--- src/rtl/uart_rx_core.sv ---
// 8N1 UART receiver: 2-flop synchroniser, 3-sample majority, mid-bit sampling, single-entry valid/ready output.
// Define UART_RX_PARITY_EN to add a parity bit (ODD_PARITY selects odd/even) and the parity_err pulse.
module uart_rx_core #(
  parameter int CLK_HZ       = 12000000,
  parameter int BAUD         = 115200,
`ifdef UART_RX_PARITY_EN
  parameter bit ODD_PARITY   = 1'b0,
`endif
  parameter int CLKS_PER_BIT = CLK_HZ / BAUD
) (
  input  logic       clk,
  input  logic       rst,
  input  logic       rxd_in,
  output logic [7:0] rx_data,
  output logic       rx_valid,
  input  logic       rx_ready,
  output logic       framing_err,
  output logic       overrun_err,
`ifdef UART_RX_PARITY_EN
  output logic       parity_err,
`endif
  output logic       busy
);

  // state     | meaning
  // IDLE      | line idle, waiting for a low synchronised sample
  // START     | validating the start bit at its midpoint
  // DATA      | sampling 8 data bits, LSB first
  // PARITY    | sampling the parity bit (parity build only)
  // STOP      | sampling the stop bit, delivering the byte
  // WAIT_HIGH | framing error seen, waiting for the line to return high
  typedef enum logic [2:0] {
    IDLE,
    START,
    DATA,
`ifdef UART_RX_PARITY_EN
    PARITY,
`endif
    STOP,
    WAIT_HIGH
  } state_t;

  localparam int CNT_W = $clog2(CLKS_PER_BIT);
  localparam logic [CNT_W-1:0] MID_CNT = CNT_W'(CLKS_PER_BIT / 2 - 1);
  localparam logic [CNT_W-1:0] END_CNT = CNT_W'(CLKS_PER_BIT - 1);

  state_t           state, state_nxt;
  logic             rx_s1, rx_s2;
  logic [2:0]       maj_sr;
  logic             maj;
  logic [CNT_W-1:0] cnt;
  logic [2:0]       bit_cnt;
  logic [7:0]       shift;
  logic             cnt_clr, cnt_run, bit_smp, stop_smp, byte_ok;
  logic             at_mid, at_end;
`ifdef UART_RX_PARITY_EN
  logic             par_smp, par_bad;
`endif

  assign maj    = (maj_sr[0] & maj_sr[1]) | (maj_sr[0] & maj_sr[2]) | (maj_sr[1] & maj_sr[2]);
  assign at_mid = (cnt == MID_CNT);
  assign at_end = (cnt == END_CNT);
  assign busy   = (state != IDLE);

  always_ff @(posedge clk) begin
    if (rst) state <= IDLE;
    else     state <= state_nxt;
  end

  always_comb begin
    state_nxt = state;
    cnt_clr   = 1'b0;
    cnt_run   = 1'b0;
    bit_smp   = 1'b0;
    stop_smp  = 1'b0;
`ifdef UART_RX_PARITY_EN
    par_smp   = 1'b0;
`endif
    case (state)
      IDLE: begin
        if (!rx_s2) begin
          state_nxt = START;
          cnt_clr   = 1'b1;
        end
      end
      START: begin
        cnt_run = 1'b1;
        if (at_mid) begin
          cnt_clr   = 1'b1;
          state_nxt = maj ? IDLE : DATA;
        end
      end
      DATA: begin
        cnt_run = 1'b1;
        if (at_end) begin
          cnt_clr = 1'b1;
          bit_smp = 1'b1;
`ifdef UART_RX_PARITY_EN
          if (bit_cnt == 3'd7) state_nxt = PARITY;
`else
          if (bit_cnt == 3'd7) state_nxt = STOP;
`endif
        end
      end
`ifdef UART_RX_PARITY_EN
      PARITY: begin
        cnt_run = 1'b1;
        if (at_end) begin
          cnt_clr   = 1'b1;
          par_smp   = 1'b1;
          state_nxt = STOP;
        end
      end
`endif
      STOP: begin
        cnt_run = 1'b1;
        if (at_end) begin
          cnt_clr   = 1'b1;
          stop_smp  = 1'b1;
          state_nxt = maj ? IDLE : WAIT_HIGH;
        end
      end
      WAIT_HIGH: begin
        if (rx_s2) state_nxt = IDLE;
      end
      default: state_nxt = IDLE;
    endcase
  end

`ifdef UART_RX_PARITY_EN
  assign byte_ok = stop_smp & maj & ~par_bad;
`else
  assign byte_ok = stop_smp & maj;
`endif

  always_ff @(posedge clk) begin
    if (rst) begin
      rx_s1       <= 1'b1;
      rx_s2       <= 1'b1;
      maj_sr      <= 3'b111;
      cnt         <= '0;
      bit_cnt     <= 3'd0;
      shift       <= 8'h00;
      rx_data     <= 8'h00;
      rx_valid    <= 1'b0;
      framing_err <= 1'b0;
      overrun_err <= 1'b0;
`ifdef UART_RX_PARITY_EN
      par_bad     <= 1'b0;
      parity_err  <= 1'b0;
`endif
    end else begin
      rx_s1  <= rxd_in;
      rx_s2  <= rx_s1;
      maj_sr <= {maj_sr[1:0], rx_s2};

      if (cnt_clr)      cnt <= '0;
      else if (cnt_run) cnt <= cnt + 1'b1;

      if (state == IDLE) bit_cnt <= 3'd0;
      else if (bit_smp)  bit_cnt <= bit_cnt + 3'd1;

      if (bit_smp) shift <= {maj, shift[7:1]};

`ifdef UART_RX_PARITY_EN
      // Parity checked over data plus parity bit; an even total is correct unless ODD_PARITY.
      if (par_smp) par_bad <= ((^shift) ^ maj) != ODD_PARITY;
      parity_err <= stop_smp & par_bad;
`endif
      framing_err <= stop_smp & ~maj;
      overrun_err <= byte_ok & rx_valid & ~rx_ready;

      // A completing byte may replace the held one only if that one is consumed this cycle.
      if (byte_ok && (!rx_valid || rx_ready)) begin
        rx_data  <= shift;
        rx_valid <= 1'b1;
      end else if (!byte_ok && rx_valid && rx_ready) begin
        rx_valid <= 1'b0;
      end
    end
  end

endmodule

--- config.mk ---
export PLATFORM = ihp-sg13g2
export DESIGN_NAME = uart_rx_core
export DESIGN_NICKNAME = d
export VERILOG_FILES = /design/src/rtl/uart_rx_core.sv
export SDC_FILE = /design/constraint.sdc
export NUM_CORES = 1
export LEC_CHECK = 0
export BUFFER_PORTS_ARGS = -buffer_cell sg13g2_buf_2
export CORE_MARGIN = 20
export CORE_UTILIZATION = 65
export CTS_BUF_LIST = sg13g2_buf_4 sg13g2_buf_8
export DETAILED_ROUTE_END_ITERATION = 7
export PLACE_DENSITY = 0.95
export SETUP_SLACK_MARGIN = 0.5
export SYNTH_ARGS = -nofsm -noshare
export SYNTH_HDL_FRONTEND = slang
export SYNTH_SLANG_ARGS = --single-unit
--- constraint.sdc ---
create_clock -name clk -period 2.9 [get_ports clk]
set_clock_uncertainty 0.2 [all_clocks]
set_input_delay 0.58 -clock clk [delete_from_list [all_inputs] [get_ports clk]]
set_output_delay 0.58 -clock clk [all_outputs]
set_load 0.01 [all_outputs]
==> impl_metrics.py, run 1 <==
metrics = {
    "cts": {
        "cts_sinks": 37,
        "clk_pin_slew_ns": 0.04,
        "post_cts_resize_count": 0,
        "cts_root_buf": "buf_4",
        "htreeDepth": 3,
        "cts_buffers": 9,
        "cts_hold_buf": 0,
        "cts_tree": "done",
        "cts_buffer_depth": 2,
        "postCtsSetupRepairBufs": 0,
        "insertion_delay_ns": 0.22,
    },
    "route": {
        "dr_total_vias": 1401,
        "first_iter_violations": 51,
        "drt_wl_total_microns": 5099,
        "wl_metal4_microns": 111,
        "drc": 0,
        "viasPerCell": 5.742,
        "wl_per_cell_microns": 20.90,
        "ant_nets": 0,
        "metal2_length_microns": 2781,
        "wl_metal3_microns": 2207,
        "firstDrtPassIters": 4,
    },
    "placement": {
        "place_area_sq_um": 3672,
        "port_buffers": 15,
        "gp_congestion": 0.4784,
        "dp_hpwl_microns": 3880,
    },
    "timing": {
        "hold_viol_final": 0,
        "worstMarginPinSlew_ns": 0.5110,
        "drv_fanout": 0,
        "relSlewSlack_pct": 79.62,
        "layout_min_cycle_time_ns": 1.738,
        "fmax_ghz": 0.5754,
        "finalCritPeriodShare_pct": 59.93,
        "drv_slew": 0,
        "finalSetupTns_ns": 0,
        "rsz0062_at_grt": "no",
        "setup_viol": 0,
    },
    "cells_and_area": {
        "syn_to_final_growth_pct": 14.03,
        "fin_area_sq_um": 3819,
        "multi_input_area_sq_um": 1325,
        "n_antenna_cell": 0,
        "fillers": 178,
        "drive_gt1_share_pct": 12.30,
        "fin_nets": 247,
        "regArea_sq_um": 1813,
    },
    "synthesis": {
        "synth_seq_cells": 37,
        "synth-seq-area-share_pct": 54.12,
        "synth_cell_types": 32,
        "yosys.area.top_type": "dfrbpq_1",
        "synthesis.area_sq_um": 3349,
        "ys.flop_type": "dfrbpq_1",
        "yosysTopAreaCellShare_pct": 54.12,
        "ys_warn_count": 1,
        "synth_area_per_cell_sq_um": 18.40,
        "ys_top_cells_by_count": "dfrbpq_1 (37), nor3_1 (14), o21ai_1 (14), a21oi_1 (12), nand4_1 (11)",
        "yosysMostFrequentCell": "dfrbpq_1",
        "synth.top_cells.by_area": "dfrbpq_1 (54%), mux2_1 (4.9%), nor3_1 (3.8%)",
        "syn_inst": 182,
    },
    "power_and_ir_drop": {
        "p_per_area_nw_per_um2": 247.5,
        "leakage_nw": 90.00,
        "vdd_ir_drop_max_mv": 2.315,
    },
    "floorplanning": {
        "nWellTaps": 0,
        "io-pin-count": 16,
        "die-width_microns": 111.8,
        "rows": 18,
        "dieArea_sq_um": 12500,
        "fp.dieH_microns": 111.8,
        "core-area_sq_um": 4866,
        "start_util_pct": 68.83,
    },
    "worst_setup_path": {
        "critical_path_required_ns": 2.80,
        "cp-start-kind": "flip-flop",
        "cp_data_arrival_time_ns": 1.64,
        "end_kind": "flip-flop",
        "crit_fanout": 8,
        "path_class": "flip-flop to flip-flop",
    },
    "run": {
        "drv_cap": 0,
    },
    "hold_path": {
        "hp-class": "flip-flop to flip-flop",
    },
    "global_routing": {
        "grt_pass1_wl_microns": 8776,
        "overflow": 0,
        "grt_pass1_vias": 1470,
        "antenna_found_initial": 0,
        "gr-usage-all-layers_pct": 6.417,
        "grt_max_degree": 9,
    },
    "outcome": {
        "outcome": "finished clean",
    },
}
[stage by stage]
step / utilization (%) / hold WS [ns] / worst slack, ns / power, mW / cells
after floorplan: - / 0.06648 / 1.525 / 0.7143 / 218
after global placement: 75.47 / 0.06816 / 1.251 / 0.7195 / 232
after detailed placement: 75.47 / 0.07744 / 1.169 / 0.7205 / 232
after CTS: 78.49 / 0.09281 / 1.147 / 0.9487 / 244
after global routing: 78.49 / 0.09752 / 1.000 / 0.9747 / 244
final: 78.49 / 0.08968 / 1.162 / 0.9451 / 244
[worst paths after layout]
| path | from | endpoint | slack (ns) | cells past startpoint |
|---|---|---|---|---|
| min reg2reg | rx_s1$_SDFF_PP1_ | rx_s2$_SDFF_PP1_ | 0.09 | 1 |
| max | cnt[2]$_SDFFE_PP0P_ | shift[4]$_SDFFE_PP0P_ | 1.16 | 5 |
| max reg2reg | cnt[2]$_SDFFE_PP0P_ | shift[4]$_SDFFE_PP0P_ | 1.16 | 5 |
| min | rx_s1$_SDFF_PP1_ | rx_s2$_SDFF_PP1_ | 0.09 | 1 |
[cell usage in the layout, fill, tap and decap left out]
cell | Yosys | layout
dfrbpq_1 | 37 | 37
tiehi | 1 | 37
buf_2 | 2 | 15
nor3_1 | 14 | 14
o21ai_1 | 14 | 14
a21oi_1 | 12 | 12
buf_1 | 6 | 12
inv_1 | 8 | 11
nand4_1 | 11 | 11
nor2b_1 | 10 | 10
mux2_1 | 9 | 9
buf_4 | 2 | 9
or2_1 | 7 | 7
xnor2_1 | 7 | 7
nand2_1 | 6 | 6
nor4_1 | 5 | 5
nand3_1 | 4 | 4
and3_1 | 3 | 3
nor2_1 | 3 | 3
nand3b_1 | 3 | 3
nand2b_1 | 2 | 2
nor2_2 | 2 | 2
a21o_1 | 2 | 2
and4_1 | 2 | 2
or4_1 | 1 | 1
a21oi_2 | 1 | 1
nor2b_2 | 1 | 1
and2_1 | 1 | 1
nand2_2 | 1 | 1
or3_1 | 1 | 1
nor4_2 | 1 | 1
[state kept, by name (all words and copies together), names as in the netlist]
name / flops
cnt: 7
rx_valid: 1
rx_s2: 1
framing_err: 1
maj_sr: 3
shift: 8
overrun_err: 1
bit_cnt: 3
state: 3
rx_data: 8
rx_s1: 1
[layout make-up]
| class | instances | area share [%] |
|---|---|---|
| flip-flops and latches | 37 | 47.46 |
| multi-input cells | 123 | 34.68 |
| tie cells | 37 | 7.031 |
| repair buffers | 27 | 5.843 |
| clock buffers | 9 | 3.420 |
| inverters | 8 | 1.140 |
| clock inverters | 3 | 0.4276 |
[per-layer routing]
layer / part of all wire (%) / up-vias / global-route usage (%)
Metal3: 43 / 22 / 9.540
Metal4: 2.2 / 0 / 0
Metal5: 0 / - / 0
Metal1: - / 753 / -
Metal2: 55 / 626 / 17.15
[worst max-delay path, stage by stage, from the launching register on]
cell and delay (ns):
dfrbpq_1 0.24, and3_1 0.17, nand4_1 0.44, nor2_2 0.13, buf_1 0.23, mux2_1 0.21
[cells by family (layout without fill, tap and decap cells)]
group                     after synthesis  count (layout)  synth area share [%]
xor gates and xnor gates                7               7                 3.034
and+or+nand+nor                        78              78                 23.40
other                                   1              37                0.2167
AOI/OAI and AO/OA                      29              29                 8.234
muxes                                   9               9                 4.875
buffers and inverters                  21              47                 6.121
DFF                                    37              37                 54.12
[power breakdown]
part,internal (mW),switching (mW),total [mW]
combinational,0.00699,0.0196,0.0266
sequential,0.685,0.00215,0.687
clock,0.117,0.115,0.231
total,0.809,0.136,0.945
Power figures use the tool's default switching activity.
==> inputs of run 2 (changes only) <==
Settings changed: CORE_UTILIZATION 65 to 54, PLACE_DENSITY 0.95 to 0.9.
Clock period 2.9 ns to 1.44 ns, I/O delays scaled along.
==> run 2 against run 1 <==
  * Clock power increased by 130%
  * Critical path depth increased by 1
  * Setup slack got worse by 1.1 ns
  * Highest routed layer is now Metal5
  * Sequential cell count unchanged
  * Critical endpoint is now bit_cnt[1]$_SDFFE_PP0P_
  * Power increased by 110%
  * Critical path type unchanged
  * Sequential power rose by 100%
==> impl_metrics.py, run 2 (synthesis results as in run 1) <==
metrics = {
    "floorplanning": {
        "fp.dieH_microns": 118.8,
        "rows": 20,
        "start_util_pct": 56.63,
        "nWellTaps": 0,
        "core-area_sq_um": 5915,
        "dieArea_sq_um": 14100,
        "die-width_microns": 118.8,
        "io-pin-count": 16,
    },
    "cells_and_area": {
        "final_common_cell": "buf_1",
        "top_regs": "rx_data: 8 flops, shift: 8 flops, cnt: 7 flops",
        "fin_nets": 298,
        "final_cell_mix": "buf_1 (42), tiehi (37), dfrbpq_1 (23), buf_2 (20), buf_8 (16)",
        "drive_gt1_share_pct": 30.10,
        "syn_to_final_growth_pct": 39.27,
        "fin_area_sq_um": 4665,
        "n_antenna_cell": 0,
    },
    "timing": {
        "drv_fanout": 0,
        "fmax_ghz": 0.7352,
        "setup_viol": 0,
        "worstMarginPinSlew_ns": 0.2643,
        "hold_viol_final": 0,
        "rsz0062_at_grt": "yes",
        "finalCritPeriodShare_pct": 94.46,
        "layout_min_cycle_time_ns": 1.360,
        "relSlewSlack_pct": 89.46,
        "drv_slew": 0,
    },
    "placement": {
        "gp_congestion": 0.4766,
        "place_area_sq_um": 3772,
        "port_buffers": 15,
        "dp_hpwl_microns": 3927,
    },
    "route": {
        "drt_wl_total_microns": 8721,
        "dr_total_vias": 1963,
        "firstDrtPassIters": 4,
        "viasPerCell": 6.565,
        "first_iter_violations": 156,
        "drc": 0,
        "wl_per_cell_microns": 29.17,
        "metal2_length_microns": 4521,
        "ant_nets": 0,
        "wl_metal3_microns": 3125,
        "wl_metal4_microns": 1061,
    },
    "cts": {
        "cts_buffer_depth": 2,
        "htreeDepth": 3,
        "insertion_delay_ns": 0.23,
        "cts_tree": "done",
        "clk_pin_slew_ns": 0.05,
        "cts_sinks": 37,
        "cts_buffers": 9,
        "cts_root_buf": "buf_4",
    },
    "outcome": {
        "outcome": "finished clean",
    },
    "worst_setup_path": {
        "crit_fanout": 4,
        "critical_path_required_ns": 1.34,
        "end_kind": "flip-flop",
        "path_class": "flip-flop to flip-flop",
        "cp_data_arrival_time_ns": 1.26,
        "cp-start-kind": "flip-flop",
    },
    "global_routing": {
        "overflow": 0,
        "antenna_found_initial": 0,
        "grt_pass1_wl_microns": 11120,
        "grt_pass1_vias": 1661,
        "gr-usage-all-layers_pct": 7.204,
        "grt_max_degree": 9,
    },
    "hold_path": {
        "hp-class": "primary input to flip-flop",
    },
    "run": {
        "drv_cap": 0,
    },
    "power_and_ir_drop": {
        "vdd_ir_drop_max_mv": 2.813,
        "leakage_nw": 122.9,
        "power_mw": 1.999,
        "p_per_area_nw_per_um2": 428.6,
    },
}
[run 2: cell types whose count changed in the layout (fill, tap and decap cells not counted), sizes merged]
cell and change:
buf +51, inv +4
[run 2: path summary, 6_finish.rpt]
| check | endpoint | depth (start not counted) | startpoint | slack, ns |
|---|---|---|---|---|
| max | bit_cnt[1]$_SDFFE_PP0P_ | 6 | cnt[1]$_SDFFE_PP0P_ | 0.08 |
| min | rx_s1$_SDFF_PP1_ | 2 | rxd_in | 0.03 |
| max reg2reg | bit_cnt[1]$_SDFFE_PP0P_ | 6 | cnt[1]$_SDFFE_PP0P_ | 0.08 |
| min reg2reg | rx_s2$_SDFF_PP1_ | 1 | rx_s1$_SDFF_PP1_ | 0.10 |
[run 2: what timing repair did]
item / 4_1_cts / 5_1_grt
gates cloned: 0 / 0
setup endpoints to repair: 44 / 44
pin swaps: 25 / 29
hold buffers: 0 / 0
setup buffers: 33 / 11
gates resized for setup: 39 / 22
[run 2: per-layer routing]
metal / share of wire, % / vias to the layer above / global-route usage, %
Metal5: 0.15 / - / 0
Metal4: 12 / 4 / 0.8177
Metal2: 52 / 934 / 20.61
Metal3: 36 / 161 / 9.052
Metal1: - / 864 / -
[run 2: stage by stage]
step	hold WS, ns	TNS (ns)	setup slack (ns)	util [%]	std cells
after floorplan	0.06648	0	0.2811	-	218
after global placement	0.06880	0	0.1488	63.77	239
after detailed placement	0.07882	0	0.1263	63.77	239
after CTS	0.02305	0	0.2039	74.72	288
after global routing	0.02075	-0.02682	-0.02682	78.87	299
final	0.02693	0	0.07984	78.87	299
[run 2: final cells by class]
class,count,area [sq um]
fillers,187,1250
clock buffers,9,130.6
clock inverters,7,38.10
multi-input cells,123,1479
tie cells,37,268.5
repair buffers,78,863.7
inverters,8,47.17
flip-flops and latches,37,1838
[run 2: power breakdown]
part,total (mW),internal [mW],switching (mW)
combinational,0.0913,0.0329,0.0583
sequential,1.39,1.38,0.00474
clock,0.523,0.245,0.278
[run 2: worst max-delay path: stages, from the launching register on]
cell and delay [ns]:
dfrbpq_2 0.20, and3_1 0.16, nand4_1 0.17, buf_2 0.17
buf_8 0.10, o21ai_1 0.15, a21oi_2 0.10
